$ cat config.mk
export PLATFORM = ihp-sg13g2
export DESIGN_NAME = speed_governor
export DESIGN_NICKNAME = d
export VERILOG_FILES = /design/src/rtl/speed_governor.sv
export SDC_FILE = /design/constraint.sdc
export NUM_CORES = 1
export LEC_CHECK = 0
export BUFFER_PORTS_ARGS = -buffer_cell sg13g2_buf_1
export CAP_MARGIN = 10
export CELL_PAD_IN_SITES_DETAIL_PLACEMENT = 1
export CELL_PAD_IN_SITES_GLOBAL_PLACEMENT = 1
export CORE_ASPECT_RATIO = 0.75
export CORE_MARGIN = 17
export CORE_UTILIZATION = 35
export DETAILED_ROUTE_END_ITERATION = 8
export PLACE_DENSITY = 0.63
export SLEW_MARGIN = 20
export SYNTH_ARGS = -nofsm -noshare
export SYNTH_HDL_FRONTEND = slang
export SYNTH_SLANG_ARGS = --single-unit
$ cat constraint.sdc
create_clock -name clk -period 1.5 [get_ports clk]
set_input_delay 0.375 -clock clk [delete_from_list [all_inputs] [get_ports clk]]
set_output_delay 0.375 -clock clk [all_outputs]
set_load 0.03 [all_outputs]
$ cat src/rtl/speed_governor.sv
// -----------------------------------------------------------------------------
// speed_governor
//
// Throttle regulation stage that sits after the overspeed detector. It keeps a
// saturating throttle duty setpoint, ramps it up while the driver asks for
// acceleration, steps it down while sustained overspeed persists, and then
// holds it for a settle window. The setpoint drives an internal PWM generator.
//
// Ports:
//   clk        system clock, rising edge
//   clr_bar    synchronous active-low reset
//   overspeed  sustained-overspeed flag from the detector stage
//   accel_req  driver accelerate request (level)
//   brake      driver brake (level), highest priority
//   duty       current throttle setpoint, registered
//   pwm_out    throttle PWM, registered, one cycle behind duty
//   limiting   high while in DECEL or HOLD
//   state      IDLE=00, ACCEL=01, DECEL=10, HOLD=11
//
// Build option:
//   SPEED_GOV_SOFT_BRAKE_EN  when defined, brake ramps duty down by DEC_STEP
//                            per step tick instead of zeroing it at once.
// -----------------------------------------------------------------------------
module speed_governor #(
    parameter int DUTY_W   = 8,
    parameter int MAX_DUTY = 200,
    parameter int STEP_DIV = 16,
    parameter int INC_STEP = 1,
    parameter int DEC_STEP = 8,
    parameter int HOLD_CYC = 32
) (
    input  logic              clk,
    input  logic              clr_bar,
    input  logic              overspeed,
    input  logic              accel_req,
    input  logic              brake,
    output logic [DUTY_W-1:0] duty,
    output logic              pwm_out,
    output logic              limiting,
    output logic [1:0]        state
);

    typedef enum logic [1:0] {
        IDLE  = 2'b00,
        ACCEL = 2'b01,
        DECEL = 2'b10,
        HOLD  = 2'b11
    } state_t;

    localparam int GW     = DUTY_W + 1;  // duty width plus one guard bit
    localparam int STEP_W = (STEP_DIV > 1) ? $clog2(STEP_DIV) : 1;
    localparam int HOLD_W = (HOLD_CYC > 1) ? $clog2(HOLD_CYC) : 1;

    localparam logic [STEP_W-1:0] STEP_LAST = STEP_W'(STEP_DIV - 1);
    localparam logic [HOLD_W-1:0] HOLD_LOAD = HOLD_W'(HOLD_CYC - 1);
    localparam logic [DUTY_W-1:0] MAX_D     = DUTY_W'(MAX_DUTY);

    state_t            state_q, state_d;
    logic [DUTY_W-1:0] duty_q, duty_d;
    logic [HOLD_W-1:0] hold_q, hold_d;
    logic              limiting_q;
    logic [STEP_W-1:0] step_cnt;
    logic [DUTY_W-1:0] pwm_cnt;
    logic              step_tick;

    // -------------------------------------------------------------------------
    // Step-tick divider: free-running, deliberately not tied to FSM state so
    // the step cadence is the same no matter when a state was entered.
    // -------------------------------------------------------------------------
    assign step_tick = (step_cnt == STEP_LAST);

    always_ff @(posedge clk) begin
        // NOTE: sequential state uses non-blocking assignments so every
        // register samples pre-edge values; blocking here would create
        // order-dependent races between always_ff blocks.
        if (!clr_bar) begin
            step_cnt <= '0;
        end else if (step_tick) begin
            step_cnt <= '0;
        end else begin
            step_cnt <= step_cnt + STEP_W'(1);
        end
    end

    // -------------------------------------------------------------------------
    // Saturating duty arithmetic. The guard bit catches both overflow past
    // MAX_DUTY and borrow below zero.
    // -------------------------------------------------------------------------
    logic [GW-1:0]     duty_inc, duty_dec;
    logic [DUTY_W-1:0] duty_up, duty_down;

    assign duty_inc  = {1'b0, duty_q} + GW'(INC_STEP);
    assign duty_dec  = {1'b0, duty_q} - GW'(DEC_STEP);
    assign duty_up   = (duty_inc > {1'b0, MAX_D}) ? MAX_D : duty_inc[DUTY_W-1:0];
    assign duty_down = duty_dec[DUTY_W] ? '0 : duty_dec[DUTY_W-1:0];

    // -------------------------------------------------------------------------
    // Next-state / next-duty logic. Duty updates follow the current state, so
    // a step tick on the edge that leaves ACCEL or DECEL still takes effect.
    // -------------------------------------------------------------------------
    always_comb begin
        // NOTE: every output of this block gets a default first; a path that
        // left one unassigned would infer a latch.
        state_d = state_q;
        duty_d  = duty_q;
        hold_d  = hold_q;

        if (brake) begin
            state_d = IDLE;
            hold_d  = '0;
`ifdef SPEED_GOV_SOFT_BRAKE_EN
            if (step_tick) begin
                duty_d = duty_down;
            end
`else
            duty_d  = '0;
`endif
        end else begin
            case (state_q)
                IDLE: begin
                    if (overspeed) begin
                        state_d = DECEL;
                    end else if (accel_req) begin
                        state_d = ACCEL;
                    end
                end
                ACCEL: begin
                    if (step_tick) begin
                        duty_d = duty_up;
                    end
                    if (overspeed) begin
                        state_d = DECEL;
                    end else if (!accel_req) begin
                        state_d = IDLE;
                    end
                end
                DECEL: begin
                    if (step_tick) begin
                        duty_d = duty_down;
                    end
                    if (!overspeed) begin
                        state_d = HOLD;
                        hold_d  = HOLD_LOAD;
                    end
                end
                HOLD: begin
                    // Overspeed wins over expiry, so re-assertion on the
                    // final hold cycle goes back to DECEL.
                    if (overspeed) begin
                        state_d = DECEL;
                    end else if (hold_q == '0) begin
                        state_d = IDLE;
                    end else begin
                        hold_d = hold_q - HOLD_W'(1);
                    end
                end
                default: begin
                    state_d = IDLE;
                end
            endcase
        end
    end

    always_ff @(posedge clk) begin
        if (!clr_bar) begin
            state_q    <= IDLE;
            duty_q     <= '0;
            hold_q     <= '0;
            limiting_q <= 1'b0;
        end else begin
            state_q    <= state_d;
            duty_q     <= duty_d;
            hold_q     <= hold_d;
            limiting_q <= (state_d == DECEL) || (state_d == HOLD);
        end
    end

    // -------------------------------------------------------------------------
    // PWM generator. Compares against the registered duty, which gives the
    // one-cycle lag from duty to pwm_out.
    // -------------------------------------------------------------------------
    always_ff @(posedge clk) begin
        if (!clr_bar) begin
            pwm_cnt <= '0;
            pwm_out <= 1'b0;
        end else begin
            pwm_cnt <= pwm_cnt + DUTY_W'(1);
            pwm_out <= (pwm_cnt < duty_q);
        end
    end

    assign duty     = duty_q;
    assign state    = state_q;
    assign limiting = limiting_q;

endmodule

$ cat ihp-sg13g2_excerpts/config.mk
# Excerpt of ihp-sg13g2/config.mk
# The design's config.mk overrides what is set with ?=.
export DONT_USE_CELLS += \
sg13g2_lgcp_1 \
sg13g2_sighold \
sg13g2_slgcp_1 \
sg13g2_dfrbp_2
export IO_PLACER_V ?= Metal2
export IO_PLACER_H ?= Metal3
export MIN_ROUTING_LAYER    ?= Metal2
export MAX_ROUTING_LAYER    ?= Metal5
$ cat ihp-sg13g2_excerpts/tech.lef
# Excerpt of ihp-sg13g2/lef/sg13g2_tech.lef
LAYER Metal2
  TYPE ROUTING ;
  DIRECTION VERTICAL ;
  PITCH 0.48 ;
  WIDTH 0.20 ;
END Metal2
LAYER Metal3
  TYPE ROUTING ;
  DIRECTION HORIZONTAL ;
  PITCH 0.42 ;
  WIDTH 0.20 ;
END Metal3
LAYER Metal4
  TYPE ROUTING ;
  DIRECTION VERTICAL ;
  PITCH 0.48 ;
  WIDTH 0.20 ;
END Metal4
LAYER Metal5
  TYPE ROUTING ;
  DIRECTION HORIZONTAL ;
  PITCH 0.42 ;
  WIDTH 0.20 ;
END Metal5
# Excerpt of ihp-sg13g2/lef/sg13g2_stdcell.lef
SITE CoreSite
  CLASS CORE ;
  SIZE 0.48 BY 3.78 ;
END CoreSite
$ cat ihp-sg13g2_excerpts/setRC.tcl
# Excerpt of ihp-sg13g2/setRC.tcl
# Resistance in kohm and capacitance in pF, per um of wire. Final timing uses extracted values instead.
set_layer_rc -layer Metal2 -resistance 2.53519E-03 -capacitance 1.69121E-04
set_layer_rc -layer Metal3 -resistance 1.54329E-03 -capacitance 1.82832E-04
set_layer_rc -layer Metal4 -resistance 6.31424E-04 -capacitance 1.66454E-04
set_layer_rc -layer Metal5 -resistance 6.84051E-04 -capacitance 8.57431E-05
set_wire_rc -signal -resistance 2.07259E-03 -capacitance 1.73072E-04
set_wire_rc -clock -resistance 2.48603E-03 -capacitance 1.44812E-04
$ cat ihp-sg13g2_excerpts/cells.lib
/* Parts of the Liberty data used for synthesis and timing (excerpt, values as in the source).
   Cells: for some kinds of gate, the type with the most instances after synthesis of the first run.
   It also covers part of the worst setup path after layout of the first run. Delay tables are given
   for some arcs of that path. Where several tables fit an arc's edges, the slowest sets its delay;
   tables that set no delay on this path are left out. Other cells, attributes and tables are
   omitted. */
/* ihp-sg13g2/lib/sg13g2_stdcell_typ_1p20V_25C.lib */
library (sg13g2_stdcell_typ_1p20V_25C) {
  delay_model : table_lookup;
  capacitive_load_unit (1,pf);
  leakage_power_unit : "1pW";
  time_unit : "1ns";
  voltage_unit : "1V";
  nom_temperature : 25;
  nom_voltage : 1.2;
  operating_conditions (sg13g2_stdcell_typ_1p20V_25C) {
    process : 1;
    temperature : 25;
    voltage : 1.2;
  }
  lu_table_template (TIMING_DELAY_7x7ds1) {
    variable_1 : input_net_transition;
    variable_2 : total_output_net_capacitance;
  }
  cell (sg13g2_a21oi_1) {
    area : 9.072;
    cell_leakage_power : 114.477;
    pin (Y) {
      direction : "output";
      function : "!((A1*A2)+B1)";
    }
    pin (A1) {
      direction : "input";
      capacitance : 0.00301392;
    }
    pin (A2) {
      direction : "input";
      capacitance : 0.00304949;
    }
    pin (B1) {
      direction : "input";
      capacitance : 0.00287829;
    }
  }
  cell (sg13g2_a221oi_1) {
    area : 14.5152;
    pin (Y) {
      direction : "output";
      function : "!((A1*A2)+(B1*B2)+C1)";
      timing () {
        related_pin : "B1";
        timing_sense : negative_unate;
        timing_type : combinational;
        when : "(A1 * !A2 * B2 * !C1)";
        cell_fall (TIMING_DELAY_7x7ds1) {
          index_1 ("0.0186, 0.0966, 0.174, 0.3294, 0.6408, 1.263, 2.5074");
          index_2 ("0.001, 0.0234, 0.039, 0.0648, 0.108, 0.18, 0.3");
          values ( \
            "0.0456987, 0.140543, 0.204977, 0.311165, 0.488858, 0.783945, 1.27583", \
            "0.0772352, 0.182867, 0.247744, 0.354006, 0.531577, 0.826971, 1.31864", \
            "0.0973099, 0.22022, 0.288454, 0.39594, 0.573366, 0.868583, 1.36089", \
            "0.125271, 0.279726, 0.35872, 0.474954, 0.656384, 0.951571, 1.4426", \
            "0.164035, 0.369101, 0.468489, 0.607673, 0.810948, 1.11896, 1.61198", \
            "0.214233, 0.495308, 0.626451, 0.807252, 1.05676, 1.41303, 1.94152", \
            "0.276867, 0.662791, 0.844992, 1.08689, 1.41815, 1.86809, 2.49803" \
          );
        }
      }
    }
    pin (A1) {
      direction : "input";
      capacitance : 0.00296655;
    }
    pin (A2) {
      direction : "input";
      capacitance : 0.00300247;
    }
    pin (B1) {
      direction : "input";
      capacitance : 0.00292453;
    }
    pin (B2) {
      direction : "input";
      capacitance : 0.00302059;
    }
    pin (C1) {
      direction : "input";
      capacitance : 0.0028559;
    }
  }
  cell (sg13g2_dfrbpq_1) {
    area : 48.9888;
    cell_leakage_power : 510.516;
    pin (Q) {
      direction : "output";
      function : "IQ";
    }
    pin (CLK) {
      direction : "input";
      capacitance : 0.00276968;
    }
    pin (D) {
      direction : "input";
      capacitance : 0.00141962;
    }
    pin (RESET_B) {
      direction : "input";
      capacitance : 0.00508666;
    }
    ff (IQ,IQN) {
      clear : "RESET_B'";
      clocked_on : "CLK";
      next_state : "D";
    }
  }
  cell (sg13g2_nand2b_1) {
    area : 9.072;
    cell_leakage_power : 128.618;
    pin (Y) {
      direction : "output";
      function : "!(!A_N*B)";
    }
    pin (A_N) {
      direction : "input";
      capacitance : 0.00224218;
    }
    pin (B) {
      direction : "input";
      capacitance : 0.00302537;
    }
  }
  cell (sg13g2_nand4_1) {
    area : 10.8864;
    pin (Y) {
      direction : "output";
      function : "!(A*B*C*D)";
      timing () {
        related_pin : "D";
        timing_sense : negative_unate;
        timing_type : combinational;
        cell_fall (TIMING_DELAY_7x7ds1) {
          index_1 ("0.0186, 0.0966, 0.174, 0.3294, 0.6408, 1.263, 2.5074");
          index_2 ("0.001, 0.0234, 0.039, 0.0648, 0.108, 0.18, 0.3");
          values ( \
            "0.0829563, 0.26089, 0.383439, 0.585524, 0.924268, 1.4886, 2.429", \
            "0.108794, 0.289985, 0.412895, 0.615797, 0.954387, 1.51909, 2.45905", \
            "0.1265, 0.313436, 0.436884, 0.639755, 0.978807, 1.54337, 2.48389", \
            "0.15249, 0.354015, 0.480567, 0.684932, 1.02435, 1.58912, 2.53059", \
            "0.187634, 0.422377, 0.557601, 0.77073, 1.11463, 1.68012, 2.62139", \
            "0.228723, 0.531543, 0.685669, 0.918641, 1.28188, 1.86062, 2.80524", \
            "0.284925, 0.693449, 0.885356, 1.15815, 1.56272, 2.18255, 3.1595" \
          );
        }
      }
    }
    pin (A) {
      direction : "input";
      capacitance : 0.00287103;
    }
    pin (B) {
      direction : "input";
      capacitance : 0.00301034;
    }
    pin (C) {
      direction : "input";
      capacitance : 0.00302907;
    }
    pin (D) {
      direction : "input";
      capacitance : 0.00299934;
    }
  }
  cell (sg13g2_nor2_1) {
    area : 7.2576;
    cell_leakage_power : 82.9235;
    pin (Y) {
      direction : "output";
      function : "!(A+B)";
    }
    pin (A) {
      direction : "input";
      capacitance : 0.00304068;
    }
    pin (B) {
      direction : "input";
      capacitance : 0.00291906;
    }
  }
  cell (sg13g2_o21ai_1) {
    area : 9.072;
    cell_leakage_power : 126.64;
    pin (Y) {
      direction : "output";
      function : "!((A1+A2)*B1)";
      timing () {
        related_pin : "B1";
        timing_sense : negative_unate;
        timing_type : combinational;
        when : "(!A1 * A2)";
        cell_fall (TIMING_DELAY_7x7ds1) {
          index_1 ("0.0186, 0.0966, 0.174, 0.3294, 0.6408, 1.263, 2.5074");
          index_2 ("0.001, 0.0234, 0.039, 0.0648, 0.108, 0.18, 0.3");
          values ( \
            "0.0305325, 0.125421, 0.189685, 0.295857, 0.473533, 0.769475, 1.2627", \
            "0.0513187, 0.164905, 0.230136, 0.336448, 0.514298, 0.81075, 1.30396", \
            "0.0623565, 0.198658, 0.268314, 0.376429, 0.554242, 0.850408, 1.34397", \
            "0.0764785, 0.250706, 0.332275, 0.450627, 0.633447, 0.929889, 1.42266", \
            "0.0946925, 0.325776, 0.429484, 0.57201, 0.778373, 1.08925, 1.58432", \
            "0.116567, 0.429012, 0.565673, 0.750947, 1.00547, 1.36629, 1.89842", \
            "0.139551, 0.558188, 0.747135, 0.995308, 1.33004, 1.78661, 2.42144" \
          );
        }
      }
    }
    pin (A1) {
      direction : "input";
      capacitance : 0.00337155;
    }
    pin (A2) {
      direction : "input";
      capacitance : 0.0033406;
    }
    pin (B1) {
      direction : "input";
      capacitance : 0.00320963;
    }
  }
}
* Word level (Yosys, flattened, before mapping)
Cells that the tools add are included.
** Storage, ports and cells
- Register bits :: 29
- Input port bits :: 5
- Output and inout port bits :: 12
- Logic and storage cells :: 53
** Operators by class
- Add/sub/neg operators :: 5
- Magnitude comparators :: 2
- Equality and inequality tests :: 11
- Muxes and demuxes :: 18
- Bitwise gates (word level) :: 1
- Reductions and logical operators :: 9
** Operator list (number)
- $mux 8 :: 4
- $mux 2 :: 8
- $pmux 8 s2 :: 1
- $mux 5 :: 3
- $ne 2x2->1 const B :: 5
- $pmux 5 s2 :: 1
- $add 8x1->9 const B :: 1
- $gt 9x8->1 const B :: 1
- $sub 8x4->9 const B :: 1
- $add 8x1->8 const B :: 1
- $eq 2x2->1 const B :: 4
- $lt 8x8->1 :: 1
- $pmux 2 s4 :: 1
- $logic_not 5->1 :: 1
- $sub 5x1->5 const B :: 1
- $add 4x1->4 const B :: 1
- $eq 4x4->1 const B :: 1
- $reduce_and 4->1 :: 1
- $reduce_bool 2->1 :: 2
- $reduce_or 2->1 :: 2
- $reduce_and 3->1 :: 1
- $eq 2x1->1 const B :: 1
- $logic_not 2->1 :: 1
- $logic_or 1x1->1 :: 1
- $not 1->1 :: 1

* Depth between registers and ports, before layout
Gate-level depths: netlist of the first run.
- Depth in word-level cells :: 7
- Mapped depth :: 7
- Mapped depth without buffers :: 5

* Worst setup path before layout of the first run
No wires, ideal clock.
- Kind :: flip-flop to flip-flop
- Start point :: register state_q[1], in the netlist state[1]
- End point :: register duty_q[6], in the netlist duty[6]
- Library setup time :: 0.138 ns
- Arrival time :: 1.025 ns
- Data required time :: 1.362 ns
- Path slack :: 0.337 ns
- Cell stages (with the launch flop) :: 7
- Path buffers :: 1
- Period minus slack after synthesis :: 1.163 ns
- Path through :: dfrbpq_1 > nand2b_1 > a21oi_2 > buf_8 > nor2b_1 > o21ai_1 > a221oi_1
** On the way
- Word-level cells in the longest chain between the ends :: 3
- Elaborated cells between the ends (all ways) :: 7
- Those cells by class :: eq/ne (4); mux (1); reduce/logical (2)
** RTL lines
- start, declared :: line 58 : state_t state_q, state_d;
- start signal, assigned :: line 171 : state_q <= state_d;
- $eq 2x1->1 / $eq 2x2->1 (equally long branches) :: line 119 : case (state_q)
- $ne 2x2->1 (no source line) / $reduce_bool 2->1 (equally long branches)
- $reduce_and 3->1 (no source line)
- end signal, assigned :: line 172 : duty_q <= duty_d;
- end, declared :: line 59 : logic [DUTY_W-1:0] duty_q, duty_d;
Parallel ways exist; a longest one is shown, timed or not.
A chain may end at the register's enable or synchronous reset.

* Final worst setup path of the first run
- Start point :: register step_cnt[2]
- End point :: register duty_q[6], in the netlist duty[6]
** On the way
- Word-level cells in the longest chain between the ends :: 3
- Elaborated cells between the ends (all ways) :: 4
- Those cells by class :: eq/ne (3); reduce/logical (1)
** RTL lines
- start, declared :: line 62 : logic [STEP_W-1:0] step_cnt;
- start signal, assigned :: line 81 : step_cnt <= step_cnt + STEP_W'(1);
- $eq 4x4->1 * :: line 70 : assign step_tick = (step_cnt == STEP_LAST);
- $ne 2x2->1 (no source line)
- $reduce_and 3->1 (no source line) *
Every way passes the cells marked *; elsewhere a longest branch is shown, timed or not.

* Cells and area after synthesis of the first run, for the excerpt's cell types
** Cells by type
- dfrbpq_1 :: number 28, area of all instances 1371.7 um^2
- o21ai_1 :: number 17, area of all instances 154.2 um^2
- a21oi_1 :: number 15, area of all instances 136.1 um^2
- nand2b_1 :: number 15, area of all instances 136.1 um^2
- nor2_1 :: number 15, area of all instances 108.9 um^2
- nand4_1 :: number 4, area of all instances 43.5 um^2
- a221oi_1 :: number 2, area of all instances 29.0 um^2
- other types (24) :: number 99, area of all instances 1030.5 um^2
- total :: number 195, area of all instances 3010.0 um^2

* Worst setup path after layout of the first run, arc by arc
With extracted wires. A load is pins plus wire; the timer also models wire resistance, so a delay can differ from the table's value at that load.
** Start of the path
- Kind :: flip-flop to flip-flop
- Launch clock arrival :: 0.1966 ns
** Arc by arc
- dfrbpq_1 :: arc CLK->Q, edges rise->rise, wire delay to the input 0.0000 ns, input slew 0.0498 ns, fanout 3, output load 0.0169 pF, cell delay 0.2176 ns
- nand4_1 :: arc D->Y, edges rise->fall, wire delay to the input 0.0003 ns, input slew 0.0765 ns, fanout 3, output load 0.0186 pF, cell delay 0.2435 ns
- a21oi_2 :: arc B1->Y, edges fall->rise, wire delay to the input 0.0004 ns, input slew 0.2333 ns, fanout 6, output load 0.0274 pF, cell delay 0.1928 ns
- buf_1 :: arc A->X, edges rise->rise, wire delay to the input 0.0003 ns, input slew 0.1636 ns, fanout 6, output load 0.0318 pF, cell delay 0.1914 ns
- o21ai_1 :: arc B1->Y, edges rise->fall, wire delay to the input 0.0003 ns, input slew 0.1360 ns, fanout 1, output load 0.0062 pF, cell delay 0.0860 ns
- a21oi_1 :: arc A2->Y, edges fall->rise, wire delay to the input 0.0001 ns, input slew 0.0669 ns, fanout 1, output load 0.0058 pF, cell delay 0.1014 ns
- a221oi_1 :: arc B1->Y, edges rise->fall, wire delay to the input 0.0000 ns, input slew 0.0850 ns, fanout 1, output load 0.0020 pF, cell delay 0.0774 ns
** End of the path
- Arrival time :: 1.3079 ns
- Data required time :: 1.5720 ns
- Path slack :: 0.2641 ns

==> impl_metrics.csv, run 1 <==
group,metric,value,unit
critical_path,rr_endpoint,"duty[6]$_SDFFE_PP0P_",
job,maxCapViolations,0,
synthesis,syn_avg_cell_area,15.4,um^2
place,placed_cell_area,3280,um^2
synthesis,synth_warnings,1,
detailed_routing,drt_pass1_iterations,4,
die,n_tap_cell,0,
status,status,"finished, final reports clean",
timing,drv_fanout,0,
detailed_routing,wl_metal3,2650,um
final_layout,final_cell_area,3350,um^2
global_route,grt_max_degree,9,
timing,whs,311,ps
detailed_routing,viasPerCell,5.82,
timing,max_freq,0.809,GHz
die,dieWidth,141,um
detailed_routing,wl,5570,um
timing,fin_skew,3.88,ps
final_layout,final_cells,245,
timing,finalCriticalPeriod,1240,ps
die,die_y,114,um
timing,rsz0062_at_grt,"false",
critical_path,required,1570,ps
synthesis,yosysUniqueCellTypes,31,
clock_network,htreeDepth,2,
final_layout,area_delta_synth_final,11.4,%
synthesis,postSynthCellCount,195,
timing,tns,0,ps
detailed_routing,metal2Wirelength,2830,um
power,p_per_area,412,nW/um^2
place,dp_cells,240,
power,power_frac_seq,0.752,
final_layout,drive_above_1_share,0.0367,
die,coreArea,8060,um^2
synthesis,syn_area,3010,um^2
critical_path,start_kind,"flip-flop",
clock_network,cts_setup_buffers,0,
critical_path,worstSetupEndpointType,"flip-flop",
critical_path,crit_path_end,"duty[6]$_SDFFE_PP0P_",
global_route,antenna_found_initial,0,
critical_path,cp_max_fo,6,
final_layout,final_cell_mix,"28 x dfrbpq_1, 28 x tiehi, 27 x buf_1",
die,io_pins,17,
power,cellLeakagePower,281,nW
place,hpwl,4460,um
detailed_routing,dr_total_vias,1426,
clock_network,clock-sinks,28,
power,total_power,1.38,mW
clock_network,clock_latency,200,ps
synthesis,yosysSeqAreaShare,0.456,
critical_path,crit_path_top_delay_cell,"nand4_1",
timing,worstMarginPinSlew,269,ps
place,portBuffers,16,
clock_network,cts_resized,0,
timing,setup_viol,0,
die,rows,20,
die,die_area,16100,um^2
timing,relSlewSlack,0.893,
synthesis,ys_ff_latch,28,
global_route,grt_use_total,0.0514,
timing,hold_viol_final,0,
final_layout,antennaDiodeCount,0,
power,p_sw_frac,0.146,
clock_network,cts_root_buffer,"buf_4",
die,start_util,0.374,
critical_path,criticalPathCategory,"flip-flop to flip-flop",
timing,timing.final.crit_share,0.824,
critical_path,cpPeakStageDelay,240,ps
clock_network,cts_buffer_depth,2,
power,internal_power,1.18,mW
critical_path,r2r_slack,260,ps
detailed_routing,wl_metal4,88,um
global_route,grt_pass1_vias,1540,
clock_network,postCtsHoldBufs,0,
clock_network,path_clk_slew,50,ps
global_route,overflow,0,
power,p_switching,0.202,mW
detailed_routing,ant_nets,0,
detailed_routing,wl_per_cell,22.7,um
critical_path,crit_start,"step_cnt[2]$_SDFF_PP0_",
clock_network,cts_tree,"done",
critical_path,cp.arrival,1310,ps
critical_path,path_cells,"nand4_1 -> a21oi_2 -> buf_1 -> o21ai_1 -> a21oi_1 -> a221oi_1",
detailed_routing,route.detailed.drc,0,
detailed_routing,drt_iter0_markers,66,
timing,slew_viol_final,0,
power,comb_power_share,0.051,
place,routabilityCongestion,0.491,
critical_path,r2r_start,"step_cnt[2]$_SDFF_PP0_",
critical_path,reg2regPathDepth,6,
power,ir_drop,4.62,mV
global_route,grt_pass1_wl,9200,um
min_path,worstHoldPathType,"flip-flop to flip-flop",
clock_network,cts_inserted_buffers,5,
final_layout,finalNetCount,252,
power,pwr-share-clk,0.197,
## power by group through the flow
stage               logic [mW]  clock network, mW  registers, mW
floorplan               0.0502                  0           1.05
global placement        0.0672                  0           1.05
detailed placement      0.0696                  0           1.05
CTS                     0.0701              0.289           1.04
global route            0.0795              0.315           1.04
finish                  0.0698              0.273           1.04
## kinds of logic after synthesis
family / share of synthesized area
AND/OR/NAND/NOR: 0.293
AO/OA/AOI/OAI: 0.143
flip-flops: 0.456
buffers and inverters: 0.0512
XOR/XNOR: 0.0482
multiplexers: 0.00603
other: 0.00241
## through the flow
step / worst slack [ps] / util
after CTS: 261 / 0.416
after global routing: 132 / 0.416
after detailed placement: 252 / 0.407
final: 264 / 0.416
after floorplan: 337 / -
after global placement: 297 / 0.407
## Yosys cell counts
library cell  count  area (um^2)
dfrbpq_1         28         1370
o21ai_1          17          154
a21oi_1          15          136
nand2b_1         15          136
nor2_1           15          109
and2_1           13          118
nand2_1          12         87.1
nor2b_1          10         90.7
nand3_1           8         72.6
nor3_1            8         72.6
xnor2_1           7          102
inv_1             6         32.7
buf_1             5         36.3
a21o_1            4         50.8
nand4_1           4         43.5
a22oi_1           3         32.5
buf_8             3         70.8
xor2_1            3         43.5
a21oi_2           2         29.0
a221oi_1          2         29.0
and3_1            2         25.4
and4_1            2         29.0
nand3b_1          2         25.4
or3_1             2         25.4
and4_2            1         16.3
buf_4             1         14.5
mux2_1            1         18.1
nor4_1            1         10.9
or2_1             1         9.07
or2_2             1         10.9
tiehi             1         7.26
## worst max-delay path, delay by kind of cell, from the launching register on
family                 cells  cell delay, ps
and+or+nand+nor            1             240
buffers and inverters      1             190
DFF                        1             220
AOI/OAI and AO/OA          4             460
## layout make-up
type / instances / area (um^2)
tie cells: 28 / 203
multi-input cells: 151 / 1480
flip-flops and latches: 28 / 1370
clock buffers: 5 / 72.6
inverters: 6 / 32.7
fillers: 587 / 4700
repair buffers: 27 / 196
## registers in the layout, indices dropped and copies added, names as in the netlist
name,flops
state,2
pwm_cnt,8
hold_q,5
step_cnt,4
pwm_out,1
duty,8
## per-layer routing
metal / global-route usage / vias up / share of wire
Metal3: 0.0873 / 22 / 0.48
Metal1: - / 762 / -
Metal4: 0 / 0 / 0.016
Metal2: 0.123 / 642 / 0.51
Metal5: 0 / - / 0
## how the worst min path moves through the flow
stage               cells after the start                   start                      to  slack [ps]
floorplan                               1  step_cnt[0]$_SDFF_PP0_  step_cnt[0]$_SDFF_PP0_         270
global placement                        1  step_cnt[0]$_SDFF_PP0_  step_cnt[0]$_SDFF_PP0_         290
detailed placement                      1  step_cnt[0]$_SDFF_PP0_  step_cnt[0]$_SDFF_PP0_         300
CTS                                     1  step_cnt[0]$_SDFF_PP0_  step_cnt[0]$_SDFF_PP0_         320
global route                            2               overspeed     state[0]$_SDFF_PN0_         330
finish                                  1  step_cnt[0]$_SDFF_PP0_  step_cnt[0]$_SDFF_PP0_         310
Note: power is estimated with default switching activity, not from simulation.
==> run 2: changes to the inputs <==
--- a/config.mk
+++ b/config.mk
@@ -13,7 +13,7 @@
 export CORE_MARGIN = 17
 export CORE_UTILIZATION = 35
 export DETAILED_ROUTE_END_ITERATION = 8
-export PLACE_DENSITY = 0.63
+export PLACE_DENSITY = 0.66
 export SLEW_MARGIN = 20
 export SYNTH_ARGS = -nofsm -noshare
 export SYNTH_HDL_FRONTEND = slang
==> constraint.sdc (replaced) <==
create_clock -name clk -period 1.1 [get_ports clk]
set_input_delay 0.275 -clock clk [delete_from_list [all_inputs] [get_ports clk]]
set_output_delay 0.275 -clock clk [all_outputs]
set_load 0.03 [all_outputs]
==> run 2 against run 1 <==
Effect of this change: worst setup slack lost 230 ps; final cell count up 9.4%; via count is 4.1% higher; sequential cell count is the same; cell area increased by 7.1%; clock skew is 0.99 ps higher; largest power group unchanged; critical endpoint is now duty[2]$_SDFFE_PP0P_; utilization grew 3.0 points.
==> impl_metrics.csv, run 2 (same netlist as run 1, synthesis figures left out) <==
group,metric,value,unit
final_layout,final_cell_area,3590,um^2
place,placed_cell_area,3410,um^2
global_route,grt_max_degree,9,
final_layout,drive_above_1_share,0.116,
place,hpwl,4560,um
detailed_routing,route.detailed.drc,0,
place,portBuffers,16,
die,start_util,0.374,
power,comb_power_share,0.057,
timing,rsz0062_at_grt,"true",
global_route,grt_pass1_vias,1571,
timing,whs,233,ps
critical_path,r2r_slack,40,ps
critical_path,reg2regPathDepth,7,
detailed_routing,wl,5870,um
detailed_routing,drt_iter0_markers,88,
timing,timing.final.crit_share,0.965,
clock_network,cts_tree,"done",
die,rows,20,
clock_network,postCtsHoldBufs,0,
final_layout,finalNetCount,274,
critical_path,criticalPathCategory,"flip-flop to flip-flop",
timing,relSlewSlack,0.922,
timing,hold_viol_final,0,
final_layout,antennaDiodeCount,0,
power,ir_drop,4.73,mV
final_layout,area_delta_synth_final,19.3,%
final_layout,n_fill_cell,587,
critical_path,required,1190,ps
critical_path,crit_start,"step_cnt[2]$_SDFF_PP0_",
critical_path,critPathTopFamily,"compound AO/OA/AOI/OAI gates",
clock_network,cts_inserted_buffers,5,
global_route,antenna_found_initial,0,
timing,drv_fanout,0,
die,io_pins,17,
status,status,"finished, final reports clean",
timing,slew_viol_final,0,
place,routabilityCongestion,0.461,
clock_network,clock_latency,200,ps
final_layout,postLayoutCoreUtil,0.446,
power,p_per_area,534,nW/um^2
detailed_routing,drt_pass1_iterations,4,
critical_path,path_cells,"nand4_1 -> buf_2 -> a21oi_2 -> buf_2 -> a21oi_2 -> a21o_1 -> a21o_1",
die,n_tap_cell,0,
power,p_switching,0.294,mW
die,die_area,16100,um^2
critical_path,cpPeakStageDelay,210,ps
place,pre_cts_slack,-45.4,ps
power,power_frac_seq,0.736,
global_route,grt_use_total,0.0523,
critical_path,crit_path_end,"duty[2]$_SDFFE_PP0P_",
power,internal_power,1.62,mW
timing,setup_viol,0,
detailed_routing,wl_per_cell,21.9,um
min_path,worstHoldPathType,"input pin to flip-flop",
timing,setup_ws,38.1,ps
final_layout,final_cell_mix,"40 x buf_1, 28 x tiehi, 24 x dfrbpq_1",
timing,fin_skew,4.87,ps
critical_path,path_depth,7,
power,p_sw_frac,0.153,
job,maxCapViolations,0,
critical_path,cp_max_fo,4,
global_route,overflow,0,
critical_path,r2r_start,"step_cnt[2]$_SDFF_PP0_",
critical_path,rr_endpoint,"duty[2]$_SDFFE_PP0P_",
clock_network,cts_root_buffer,"buf_4",
final_layout,seq_area,1380,um^2
timing,max_freq,0.942,GHz
clock_network,path_clk_slew,50,ps
place,dp_cells,257,
final_layout,final_common_cell,"buf_1",
critical_path,crit_path_top_delay_cell,"dfrbpq_2",
critical_path,critPathBufInv,2,
detailed_routing,viasPerCell,5.54,
power,cellLeakagePower,265,nW
clock_network,cts_buffer_depth,2,
global_route,grt_pass1_wl,9450,um
clock_network,clock-sinks,28,
detailed_routing,ant_nets,0,
detailed_routing,dr_total_vias,1485,
critical_path,start_kind,"flip-flop",
power,pwr-share-clk,0.207,
timing,finalCriticalPeriod,1060,ps
final_layout,multi_input_area,1510,um^2
die,die_y,114,um
die,dieWidth,141,um
die,coreArea,8060,um^2
critical_path,worstSetupEndpointType,"flip-flop",
critical_path,cp.arrival,1150,ps
timing,worstMarginPinSlew,195,ps
clock_network,htreeDepth,2,
final_layout,final_cells,268,
-- run 2: timing repair --
item,4_1_cts,5_1_grt
pin swaps,1,4
setup buffers,1,4
setup endpoints to repair,5,10
gates resized for setup,1,16
-- run 2: cell type report --
type,instances,share of cell area
Clock buffer,6,0.0222
Tie cell,28,0.0566
Timing Repair Buffer,49,0.108
Multi-Input combinational cell,151,0.420
Inverter,6,0.00909
Sequential cell,28,0.384
-- run 2: worst min-delay path by stage --
stage / startpoint / to / slack [ps] / cells past startpoint
3_5_place_dp: hold_q[4]$_SDFFE_PP0P_ / hold_q[4]$_SDFFE_PP0P_ / 320 / 2
5_1_grt: overspeed / state[0]$_SDFF_PN0_ / 230 / 2
3_3_place_gp: hold_q[4]$_SDFFE_PP0P_ / hold_q[4]$_SDFFE_PP0P_ / 320 / 2
4_1_cts: overspeed / state[0]$_SDFF_PN0_ / 230 / 2
6_report: overspeed / state[0]$_SDFF_PN0_ / 230 / 2
2_1_floorplan: step_cnt[0]$_SDFF_PP0_ / step_cnt[0]$_SDFF_PP0_ / 270 / 1
-- run 2: per-layer routing --
metal	global-route usage	wire, um	part of all wire
Metal2	0.117	2880	0.49
Metal3	0.0948	2920	0.50
Metal4	0	57	0.0097
Metal5	0	12	0.0020
-- run 2: through the flow --
step / total power [mW] / setup TNS (ps)
floorplan: 1.50 / -28.7
global placement: 1.54 / 0
detailed placement: 1.54 / -45.4
CTS: 1.93 / 0
global route: 1.99 / -73.9
finish: 1.92 / 0
-- run 2: power groups by stage --
stage	Clock [mW]	Combinational (mW)	Sequential [mW]
2_1_floorplan	0	0.0684	1.44
3_3_place_gp	0	0.105	1.43
3_5_place_dp	0	0.106	1.43
4_1_cts	0.417	0.107	1.41
5_1_grt	0.458	0.123	1.41
6_report	0.397	0.109	1.41
